`src/rtl/multi_slot_dispense_controller.sv`:
```
// Multi-slot vending dispense controller: reads slot stock from an external
// inventory RAM, drives the slot motor until the item leaves the sensor
// (with timed retries), then decrements stock and reports done or a fault.
module multi_slot_dispense_controller #(
  parameter int unsigned NUM_ITEMS     = 16,
  parameter int unsigned ITEM_W        = 4,
  parameter int unsigned ADDR_W        = 8,
  parameter int unsigned STOCK_W       = 16,
  parameter int unsigned DISPENSE_TIME = 50000000,
  parameter int unsigned MAX_RETRY     = 2
) (
  input  logic                 clk,
  input  logic                 rst,
  input  logic                 cmd_valid,
  output logic                 cmd_ready,
  input  logic [ITEM_W-1:0]    cmd_item,
  output logic [ADDR_W-1:0]    inv_addr,
  input  logic [STOCK_W-1:0]   inv_rd_data,
  output logic [STOCK_W-1:0]   inv_wr_data,
  output logic                 inv_we,
  input  logic [NUM_ITEMS-1:0] item_sensors,
  output logic [NUM_ITEMS-1:0] dispense_motors,
  output logic                 busy,
  output logic [ITEM_W-1:0]    current_item,
  output logic                 done,
  output logic                 err_valid,
  output logic [2:0]           err_code,
  output logic [15:0]          dispense_count
);

  localparam int unsigned TIMER_W = (DISPENSE_TIME > 1) ? $clog2(DISPENSE_TIME) : 1;
  localparam int unsigned RETRY_W = (MAX_RETRY > 0) ? $clog2(MAX_RETRY + 1) : 1;
  localparam int unsigned CNT_W   = 16;

  localparam logic [TIMER_W-1:0] TIMER_LAST  = TIMER_W'(DISPENSE_TIME - 1);
  localparam logic [RETRY_W-1:0] RETRY_LIMIT = RETRY_W'(MAX_RETRY);

  localparam logic [2:0] ERR_NONE         = 3'd0;
  localparam logic [2:0] ERR_OUT_OF_STOCK = 3'd1;
  localparam logic [2:0] ERR_NO_ITEM      = 3'd2;
  localparam logic [2:0] ERR_JAM          = 3'd3;
  localparam logic [2:0] ERR_BAD_ITEM     = 3'd4;

  typedef enum logic [2:0] {
    IDLE    = 3'd0,
    RD_WAIT = 3'd1,
    CHECK   = 3'd2,
    DRIVE   = 3'd3,
    UPDATE  = 3'd4,
    FAULT   = 3'd5
  } state_t;

  state_t               state_q, state_n;
  logic [TIMER_W-1:0]   timer_q, timer_n;
  logic [RETRY_W-1:0]   retry_q, retry_n;
  logic [STOCK_W-1:0]   stock_q, stock_n;

  logic [ITEM_W-1:0]    current_item_n;
  logic [ADDR_W-1:0]    inv_addr_n;
  logic [STOCK_W-1:0]   inv_wr_data_n;
  logic                 inv_we_n;
  logic [NUM_ITEMS-1:0] motors_n;
  logic                 cmd_ready_n;
  logic                 busy_n;
  logic                 done_n;
  logic                 err_valid_n;
  logic [2:0]           err_code_n;
  logic [CNT_W-1:0]     count_n;

  logic [NUM_ITEMS-1:0] item_onehot_c;
  logic                 item_present_c;
  logic                 cmd_item_bad_c;

  // One-hot slot select and sensor lookup for the latched item
  always_comb begin
    item_onehot_c  = NUM_ITEMS'(1) << current_item;
    item_present_c = |(item_sensors & item_onehot_c);
    cmd_item_bad_c = 32'(cmd_item) >= NUM_ITEMS;
  end

  // Next-state and next-output logic
  always_comb begin
    state_n        = state_q;
    timer_n        = timer_q;
    retry_n        = retry_q;
    stock_n        = stock_q;
    current_item_n = current_item;
    inv_addr_n     = inv_addr;
    inv_wr_data_n  = inv_wr_data;
    err_code_n     = err_code;
    count_n        = dispense_count;

    case (state_q)
      IDLE: begin
        if (cmd_valid && cmd_ready) begin
          current_item_n = cmd_item;
          inv_addr_n     = ADDR_W'(cmd_item);
          err_code_n     = ERR_NONE;
          timer_n        = '0;
          retry_n        = '0;
          if (cmd_item_bad_c) begin
            state_n    = FAULT;
            err_code_n = ERR_BAD_ITEM;
          end else begin
            state_n = RD_WAIT;
          end
        end
      end
      RD_WAIT: state_n = CHECK;
      CHECK: begin
        stock_n = inv_rd_data;
        if (inv_rd_data == '0) begin
          state_n    = FAULT;
          err_code_n = ERR_OUT_OF_STOCK;
        end else if (!item_present_c) begin
          state_n    = FAULT;
          err_code_n = ERR_NO_ITEM;
        end else begin
          state_n = DRIVE;
          timer_n = '0;
        end
      end
      DRIVE: begin
        // Item leaving the slot wins over a coincident timeout
        if (!item_present_c) begin
          state_n       = UPDATE;
          inv_addr_n    = ADDR_W'(current_item);
          inv_wr_data_n = stock_q - STOCK_W'(1);
          count_n       = dispense_count + CNT_W'(1);
        end else if (timer_q == TIMER_LAST) begin
          if (retry_q < RETRY_LIMIT) begin
            retry_n = retry_q + RETRY_W'(1);
            timer_n = '0;
          end else begin
            state_n    = FAULT;
            err_code_n = ERR_JAM;
          end
        end else begin
          timer_n = timer_q + TIMER_W'(1);
        end
      end
      UPDATE:  state_n = IDLE;
      FAULT:   state_n = IDLE;
      default: state_n = IDLE;
    endcase

    motors_n    = (state_n == DRIVE) ? item_onehot_c : '0;
    inv_we_n    = (state_n == UPDATE);
    done_n      = (state_n == UPDATE);
    err_valid_n = (state_n == FAULT);
    cmd_ready_n = (state_n == IDLE);
    busy_n      = (state_n != IDLE);
  end

  // State, counters and registered outputs
  always_ff @(posedge clk) begin
    if (rst) begin
      state_q         <= IDLE;
      timer_q         <= '0;
      retry_q         <= '0;
      stock_q         <= '0;
      current_item    <= '0;
      inv_addr        <= '0;
      inv_wr_data     <= '0;
      inv_we          <= 1'b0;
      dispense_motors <= '0;
      cmd_ready       <= 1'b1;
      busy            <= 1'b0;
      done            <= 1'b0;
      err_valid       <= 1'b0;
      err_code        <= ERR_NONE;
      dispense_count  <= '0;
    end else begin
      state_q         <= state_n;
      timer_q         <= timer_n;
      retry_q         <= retry_n;
      stock_q         <= stock_n;
      current_item    <= current_item_n;
      inv_addr        <= inv_addr_n;
      inv_wr_data     <= inv_wr_data_n;
      inv_we          <= inv_we_n;
      dispense_motors <= motors_n;
      cmd_ready       <= cmd_ready_n;
      busy            <= busy_n;
      done            <= done_n;
      err_valid       <= err_valid_n;
      err_code        <= err_code_n;
      dispense_count  <= count_n;
    end
  end

endmodule

```
`config.mk`:
```
export PLATFORM = asap7
export DESIGN_NAME = multi_slot_dispense_controller
export DESIGN_NICKNAME = d
export VERILOG_FILES = /design/src/rtl/multi_slot_dispense_controller.sv
export SDC_FILE = /design/constraint.sdc
export NUM_CORES = 1
export LEC_CHECK = 0
export BUFFER_PORTS_ARGS = -buffer_cell BUFx3_ASAP7_75t_R
export CORE_MARGIN = 2.5
export CORE_UTILIZATION = 47
export CORNER = BC
export CTS_CLUSTER_SIZE = 12
export DETAILED_ROUTE_END_ITERATION = 16
export GPL_TIMING_DRIVEN = 0
export PLACE_DENSITY = 0.78
export SLEW_MARGIN = 0
export SYNTH_ARGS = -nofsm -noshare
export SYNTH_HDL_FRONTEND = slang
export SYNTH_SLANG_ARGS = --single-unit
```
`constraint.sdc`:
```
# times in ps, capacitances in fF
create_clock -name clk -period 390 [get_ports clk]
set_input_delay 19.5 -clock clk [delete_from_list [all_inputs] [get_ports clk]]
set_output_delay 19.5 -clock clk [all_outputs]
set_load 5 [all_outputs]
```
==> results of run 1 <==
-- layer usage --
layer	global-route usage, %	vias to the layer above	routed length, µm
M1	-	2327	-
M2	13.62	3100	649
M3	13.07	362	840
M4	3.687	59	224
M5	1.801	0	61
M6	0	0	0
M7	0	-	0
-- registers in the layout, indices dropped and copies added (netlist names) --
name and flops:
inv_addr 4, inv_wr_data 16, retry_q 2, cmd_ready 1, dispense_motors 16, err_valid 1
err_code 2, done 1, dispense_count 16, state_q 3, current_item 4, timer_q 26
busy 1, stock_q 16
-- per-stage QoR --
step / hold WS, ps / setup WS (ps)
after floorplan: 30.58 / 94.41
after global placement: 40.28 / 82.41
after detailed placement: 40.89 / 81.34
after CTS: 0.2192 / 82.35
after global routing: 1.175 / 73.05
final: 3.789 / 79.33
-- cells by family (layout without fill, tap and decap cells) --
kind of cell	after synthesis	count (layout)	synth area share [%]
simple gates	221	221	27.23
compound gates	125	125	18.95
buf+inv	117	273	8.475
flops	109	109	41.52
xor+xnor	18	18	3.771
other cells	1	5	0.05713
-- final cells by class --
cell class,instances,area (µm²)
flip-flops and latches,109,31.78
fillers,751,64.31
multi-input cells,364,38.24
clock buffers,14,2.056
plain buffers,37,2.931
tie cells,5,0.2187
repair buffers,141,11.75
well taps,92,2.683
inverters,80,3.558
clock inverters,1,0.07290
-- repair_timing --
action                    4_1_cts  5_1_grt
setup buffers                   0        0
hold endpoints to repair       24        4
hold buffers                   36        4
-- cell usage in the layout, fill, tap and decap left out, drive strengths merged --
cell    count
BUF       192
DFFHQN    109
INV        81
OA211      47
NAND2      38
AND3       36
AND2       28
OR3        28
OAI21      25
NOR2       23
AO21       19
OR4        19
OR2        19
AOI21      15
OR5        13
XNOR2      12
AND4        9
OA21        7
XOR2        6
NOR3        5
TIELO       5
AO221       4
AND5        3
AO32        2
AOI211      2
AO211       2
AO22        1
OA31        1
-- power by group --
part           internal (mW)  total, mW  switching [mW]
Combinational          0.259      0.534           0.275
Sequential             0.490      0.530          0.0402
Clock                  0.138      0.275           0.137
-- final timing paths --
kind	from	to	slack [ps]	cells past startpoint
max	timer_q[0]$_SDFFE_PP0P_	timer_q[25]$_SDFFE_PP0P_	79	8
min	rst	timer_q[9]$_SDFFE_PP0P_	4	3
max reg2reg	timer_q[0]$_SDFFE_PP0P_	timer_q[25]$_SDFFE_PP0P_	79	8
min reg2reg	timer_q[4]$_SDFFE_PP0P_	timer_q[4]$_SDFFE_PP0P_	42	1
-- worst max-delay path: stages (launching register included) --
cell	delay, ps
DFFHQNx1_ASAP7_75t_R	51
OR5x1_ASAP7_75t_R	47
OR5x1_ASAP7_75t_R	45
OR3x2_ASAP7_75t_R	34
OR3x1_ASAP7_75t_R	30
OR5x1_ASAP7_75t_R	34
AO21x1_ASAP7_75t_R	20
XOR2x2_ASAP7_75t_R	26
AND2x4_ASAP7_75t_R	13
==> reports/results.md, run 1 <==
| Stage | Result | This run |
|:---|:---|:---|
| placed design | IO Port Bufs | 101 |
| cts | Clock tree from TritonCTS | built |
| sta | Setup repair after global routing missed its margin | false |
| logic synthesis | Library cell with the highest instance count after synthesis | DFFHQNx1_ASAP7_75t_R |
| sta | Final Max Tran Viols | 0 |
| die | Y dimension of the die | 17.76 µm |
| die | Die X | 17.76 µm |
| sta | Final setup violation count | 0 |
| cts | Clock Sinks | 109 |
| final layout | Ratio of cells with drive above 1 in the final layout | 43.41% |
| logic synthesis | Predominant post-synthesis flop cell | DFFHQNx1_ASAP7_75t_R |
| cts | Clock tree buffer depth | 2 |
| power | Total power of the final layout | 1.339 mW |
| logic synthesis | Top cells by area, synth | DFFHQNx1_ASAP7_75t_R (42%), OA211x2_ASAP7_75t_R (7.2%), INVx1_ASAP7_75t_R (4.3%), NAND2x1_ASAP7_75t_R (4.3%), AND3x1_ASAP7_75t_R (4.1%) |
| logic synthesis | Share of flip-flops with an asynchronous set or reset after synthesis | 0% |
| global routing | Overflow after GRT | 0 |
| logic synthesis | Netlist area before placement | 76.56 µm² |
| final layout | Count of inserted antenna diode cells | 0 |
| sta | Highest clock rate | 3219 MHz |
| cts | Clock latency of the later-clocked register in the worst-skew pair | 50 ps |
| critical path | Max Fanout on Critical Path | 6 |
| global routing | Vias in the first global route | 5448 |
| logic synthesis | Number of register bits inferred by synthesis | 109 |
| final layout | Area of all placed cells without fillers | 93.30 µm² |
| final layout | Post-route non-filler standard cell count | 843 |
| logic synthesis | Cells after synthesis | 591 |
| sta | Sum of negative setup slack | 0 ps |
| final layout | Layout Area Growth over Synthesis | 21.86% |
| sta | Worst slew margin relative to its limit | 81.42% |
| critical path | Path type of the worst setup path | register to register |
| placed design | HPWL after detailed placement | 1366 µm |
| power | Leakage dissipation | 61.90 nW |
| logic synthesis | Yosys cell types | 36 |
| route | Total wirelength of the detailed-routed design | 1776 µm |
| logic synthesis | Post-Synthesis Mean Instance Area | 0.1295 µm² |
| cts | CTS Root Cell | BUFx4_ASAP7_75t_R |
| logic synthesis | Fraction of the yosys area taken by sequential cells | 41.52% |
| route | Average wire per standard cell | 2.107 µm |
| sta | Clock skew after layout | 3.339 ps |
| placed design | Placed Cells | 788 |
| sta | Transition time at the pin with the least slew margin | 59.47 ps |
| critical path | Endpoint required time on the critical path | 433 ps |
| route | Number of vias per cell after detailed routing | 6.937 |
| logic synthesis | Dominant cell type by area after synthesis | DFFHQNx1_ASAP7_75t_R |
| cts | Number of buffers created by CTS | 9 |
| sta | Minimum clock period after layout | 310.7 ps |
| route | Vias after detailed routing | 5848 |
| critical path | Type of element capturing the critical path | register |
| route | Detailed Routing Iterations Pass 1 | 3 |
| global routing | Overall Global Routing Usage | 6.608% |
| power | Power density cells | 14350 nW/µm² |
| outcome | Outcome | finished, final reports clean |
| sta | Final period util | 79.66% |
| run | Reported max-cap violation count | 0 |
| die | Area inside the core boundary | 157.6 µm² |
| hold path | Worst min-delay path class | input pin to register |
| placed design | Last weighted congestion value of the routability-driven placer | 0.5577 |
| die | Standard-cell rows | 46 |
| logic synthesis | Most used standard cells in the synthesized netlist | DFFHQNx1_ASAP7_75t_R (109), INVx1_ASAP7_75t_R (76), OA211x2_ASAP7_75t_R (47) |
| critical path | Data arrival, critical path | 354 ps |
| cts | H-tree levels | 3 |
| logic synthesis | Synth warn | 1 |
| global routing | First-pass GRT wire length | 2733 µm |
| route | DRC errors left | 0 |
| placed design | DP Area | 88.25 µm² |
| cts | Register clock-pin slew on the reported worst setup and hold paths | 22 ps |
| die | Initial core utilization | 48.58% |
| global routing | Pin count of the biggest net entering global routing | 17 |
| critical path | Kind of launch point of the worst setup path | register |
| logic synthesis | Top cell type's share of synthesized area | 41.52% |
| route | Count of nets left with antenna violations after detail routing | 0 |
| die | Die Area | 315.5 µm² |
| power | Peak supply drop | 4.267 mV |
| cts | Number of cells upsized or downsized after cts | 0 |
| die | Number of top-level pins | 107 |
| final layout | Utilization after layout | 59.20% |
| sta | Hold Fails Final Rpt | 0 |
| route | Drt initial violations | 199 |
| final layout | # nets final | 786 |
No activity file was read; power rests on OpenSTA's default activity.
==> run 2: changes to the inputs <==
--- a/config.mk
+++ b/config.mk
@@ -5,6 +5,7 @@
 export SDC_FILE = /design/constraint.sdc
 export NUM_CORES = 1
 export LEC_CHECK = 0
+export ABC_AREA = 1
 export BUFFER_PORTS_ARGS = -buffer_cell BUFx3_ASAP7_75t_R
 export CORE_MARGIN = 2.5
 export CORE_UTILIZATION = 47
@@ -12,7 +13,7 @@
 export CTS_CLUSTER_SIZE = 12
 export DETAILED_ROUTE_END_ITERATION = 16
 export GPL_TIMING_DRIVEN = 0
-export PLACE_DENSITY = 0.78
+export PLACE_DENSITY = 0.77
 export SLEW_MARGIN = 0
 export SYNTH_ARGS = -nofsm -noshare
 export SYNTH_HDL_FRONTEND = slang
==> constraint.sdc (replaced) <==
# times in ps, capacitances in fF
create_clock -name clk -period 305 [get_ports clk]
set_input_delay 15.25 -clock clk [delete_from_list [all_inputs] [get_ports clk]]
set_output_delay 15.25 -clock clk [all_outputs]
set_load 5 [all_outputs]
==> reports/results.md, run 2 <==
| Stage | Result | This run | Delta |
|:---|:---|:---|:---|
| outcome | Outcome | finished, final reports clean |  |
| placed design | DP Area | 105.4 µm² | +19% |
| sta | Tightest hold margin | 2.325 ps | -1.464 ps |
| critical path | Type of element capturing the critical path | register |  |
| placed design | Last weighted congestion value of the routability-driven placer | 0.5301 | -4.9% |
| cts | H-tree levels | 3 | unchanged |
| sta | Hold Fails Final Rpt | 0 | unchanged |
| logic synthesis | Synth warn | 1 | unchanged |
| sta | Transition time at the pin with the least slew margin | 79.05 ps | +19.59 ps |
| global routing | Overflow after GRT | 0 | unchanged |
| logic synthesis | Most used standard cells in the synthesized netlist | INVx1_ASAP7_75t_R (124), DFFHQNx1_ASAP7_75t_R (109), NOR2x1_ASAP7_75t_R (67) |  |
| final layout | Most common cell after layout, fill and taps aside | INVx1_ASAP7_75t_R |  |
| logic synthesis | Fraction of the yosys area taken by sequential cells | 33.98% | -7.5 points |
| logic synthesis | Yosys cell types | 34 | -5.6% |
| power | Total power of the final layout | 1.765 mW | +32% |
| final layout | Commonest non-fill, non-tap cells in the layout | INVx1_ASAP7_75t_R (124), DFFHQNx1_ASAP7_75t_R (109), BUFx3_ASAP7_75t_R (107) |  |
| global routing | Overall Global Routing Usage | 6.720% | +0.11 points |
| global routing | First-pass GRT wire length | 3189 µm | +17% |
| route | Count of nets left with antenna violations after detail routing | 0 | unchanged |
| logic synthesis | Top cell type's share of synthesized area | 33.98% | -7.5 points |
| logic synthesis | Library cell with the highest instance count after synthesis | INVx1_ASAP7_75t_R |  |
| die | Y dimension of the die | 19.11 µm | +7.6% |
| final layout | Number of flip-flops in the largest register | 26 | unchanged |
| critical path | Data arrival, critical path | 315 ps | -39 ps |
| sta | Setup repair after global routing missed its margin | false |  |
| die | Number of top-level pins | 107 | unchanged |
| cts | Clock latency of the later-clocked register in the worst-skew pair | 53 ps | +2 ps |
| logic synthesis | Top cells by area, synth | DFFHQNx1_ASAP7_75t_R (34%), AOI21x1_ASAP7_75t_R (7.0%), NOR2x1_ASAP7_75t_R (6.3%), INVx1_ASAP7_75t_R (5.8%), NAND3x1_ASAP7_75t_R (5.7%) |  |
| route | Vias after detailed routing | 6838 | +17% |
| final layout | Utilization after layout | 57.67% | -1.5 points |
| logic synthesis | Netlist area before placement | 93.55 µm² | +22% |
| power | Leakage dissipation | 71.63 nW | +16% |
| sta | Worst slew margin relative to its limit | 75.30% | -6.1 points |
| die | Initial core utilization | 48.39% | -0.19 points |
| cts | Number of cells upsized or downsized after cts | 0 | unchanged |
| route | Total wirelength of the detailed-routed design | 2020 µm | +14% |
| critical path | Cells along the critical path | BUFx6f > INVx3 > BUFx6f > OR4x1 > OAI22x1 > NOR2x1 > NAND2x1 > NOR2x2 > AOI21x1 > BUFx3 > NAND3x1 > AOI21x1 |  |
| power | Power density cells | 15830 nW/µm² | +10% |
| cts | Clock tree buffer depth | 2 | unchanged |
| global routing | Vias in the first global route | 6387 | +17% |
| placed design | IO Port Bufs | 100 | -0.99% |
| critical path | Kind of launch point of the worst setup path | register |  |
| logic synthesis | Number of register bits inferred by synthesis | 109 | unchanged |
| placed design | HPWL after detailed placement | 1529 µm | +12% |
| logic synthesis | Dominant cell type by area after synthesis | DFFHQNx1_ASAP7_75t_R |  |
| final layout | Biggest register | timer_q |  |
| route | Wire length on M2 | 766 µm | +18% |
| final layout | # nets final | 973 | +24% |
| critical path | Critical-path top delay cell | DFFHQNx1_ASAP7_75t_R |  |
| sta | Clock skew after layout | 4.488 ps | +1.148 ps |
| logic synthesis | Share of flip-flops with an asynchronous set or reset after synthesis | 0% | unchanged |
| final layout | Area of all placed cells without fillers | 111.5 µm² | +20% |
| critical path | Slowest Stage Delay on Critical Path | 42 ps | -10 ps |
| sta | Highest clock rate | 3650 MHz | +13% |
| die | Standard-cell rows | 51 | +11% |
| sta | Final setup violation count | 0 | unchanged |
| global routing | Pin count of the biggest net entering global routing | 19 | +2 |
| logic synthesis | Post-Synthesis Mean Instance Area | 0.1220 µm² | -5.9% |
| cts | Clock Sinks | 109 | unchanged |
| sta | Final Max Tran Viols | 0 | unchanged |
| critical path | Max Fanout on Critical Path | 10 | +4 |
| sta | Sum of negative setup slack | 0 ps | unchanged |
| route | DRC errors left | 0 | unchanged |
| cts | Clock tree from TritonCTS | built |  |
| route | Drt initial violations | 107 | -46% |
| run | Reported max-cap violation count | 0 | unchanged |
| die | Area inside the core boundary | 193.3 µm² | +23% |
| sta | Final period util | 89.83% | +10 points |
| cts | Register clock-pin slew on the reported worst setup and hold paths | 26 ps | +3 ps |
| logic synthesis | Predominant post-synthesis flop cell | DFFHQNx1_ASAP7_75t_R |  |
| critical path | Path type of the worst setup path | register to register |  |
| hold path | Worst min-delay path class | input pin to register |  |
| logic synthesis | Cells after synthesis | 767 | +30% |
| cts | CTS Root Cell | BUFx4_ASAP7_75t_R |  |
| die | Die X | 19.11 µm | +7.6% |
| route | M3 Wirelength | 977 µm | +16% |
| final layout | Ratio of cells with drive above 1 in the final layout | 34.93% | -8.5 points |
| route | Total length of routed M4 wires | 210 µm | -6.3% |
| final layout | Layout Area Growth over Synthesis | 19.19% |  |
| cts | Number of buffers created by CTS | 9 | unchanged |
| power | Peak supply drop | 5.316 mV | +25% |
| route | Number of vias per cell after detailed routing | 6.569 | -5.3% |
| route | Average wire per standard cell | 1.940 µm | -7.9% |
| sta | Minimum clock period after layout | 274.0 ps | -36.68 ps |
| final layout | Count of inserted antenna diode cells | 0 | unchanged |
| critical path | Endpoint required time on the critical path | 346 ps | -87 ps |
| die | Die Area | 365.1 µm² | +16% |
| route | Detailed Routing Iterations Pass 1 | 4 | +1 |
-- run 2: cell count changes after synthesis, sizes merged, moves of 11 or more --
cell	change
XOR2	+23
NOR2	+46
AOI21	+41
XNOR2	-11
AO21	+37
NAND3	+33
OA211	-38
OR2	-18
BUF	+12
NAND2	+12
OR5	-12
INV	+47
OR3	-26
OA21	+31
-- run 2: final cells by class --
cell class / count / area [µm²]
Buffer: 49 / 4.082
Clock buffer: 11 / 1.589
Clock inverter: 5 / 0.6707
Fill cell: 1007 / 81.84
Inverter: 127 / 5.613
Multi-Input combinational cell: 481 / 52.02
Sequential cell: 109 / 31.78
Tap cell: 102 / 2.974
Tie cell: 5 / 0.2187
Timing Repair Buffer: 152 / 12.54
-- run 2: worst paths after layout --
| check | from | endpoint | slack (ps) | cells past startpoint |
|---|---|---|---|---|
| setup / recovery | current_item[0]$_SDFFE_PP0P_ | timer_q[18]$_SDFFE_PP0P_ | 31 | 12 |
| hold / removal | cmd_item[1] | inv_addr[1]$_SDFFE_PP0P_ | 2 | 5 |
| setup reg to reg | current_item[0]$_SDFFE_PP0P_ | timer_q[18]$_SDFFE_PP0P_ | 31 | 12 |
| hold reg to reg | dispense_count[1]$_SDFFE_PP0P_ | dispense_count[1]$_SDFFE_PP0P_ | 40 | 1 |
-- run 2: routing by layer --
layer / GRT usage (%) / part of all wire (%)
M2: 14.07 / 38
M3: 13.69 / 48
M4: 2.869 / 10
M5: 1.982 / 3.2
M6: 0 / 0
M7: 0 / 0
-- run 2: worst max-delay path: cells and delay by family, from the launching register on --
family,cells,cell delay (ps)
and+or+nand+nor,5,90
DFF,1,42
buffers and inverters,4,71
AOI/OAI and AO/OA,3,50
-- run 2: logic make-up (layout without fill, tap and decap cells) --
| family | count (synthesis) | count (layout) | share of synthesized area (%) |
|---|---|---|---|
| AOI/OAI and AO/OA | 189 | 189 | 21.56 |
| buffers and inverters | 176 | 344 | 10.36 |
| and+or+nand+nor | 262 | 262 | 28.91 |
| other | 1 | 5 | 0.04676 |
| DFF | 109 | 109 | 33.98 |
| xor gates and xnor gates | 30 | 30 | 5.143 |
-- run 2: stage by stage --
step / setup slack [ps] / instances
finish: 31.01 / 1041
global route: 18.89 / 1041
CTS: 32.85 / 1040
detailed placement: 36.17 / 973
global placement: 37.51 / 973
floorplan: 47.74 / 771
-- run 2: what timing repair did --
action	CTS	global route
setup buffers	0	0
hold buffers	51	1
endpoints found under the hold margin	24	1
-- run 2: power breakdown --
part,internal (mW),leakage (nW),switching [mW]
clock network,0.149,1.71,0.200
logic,0.310,52.0,0.456
registers,0.617,17.9,0.0327
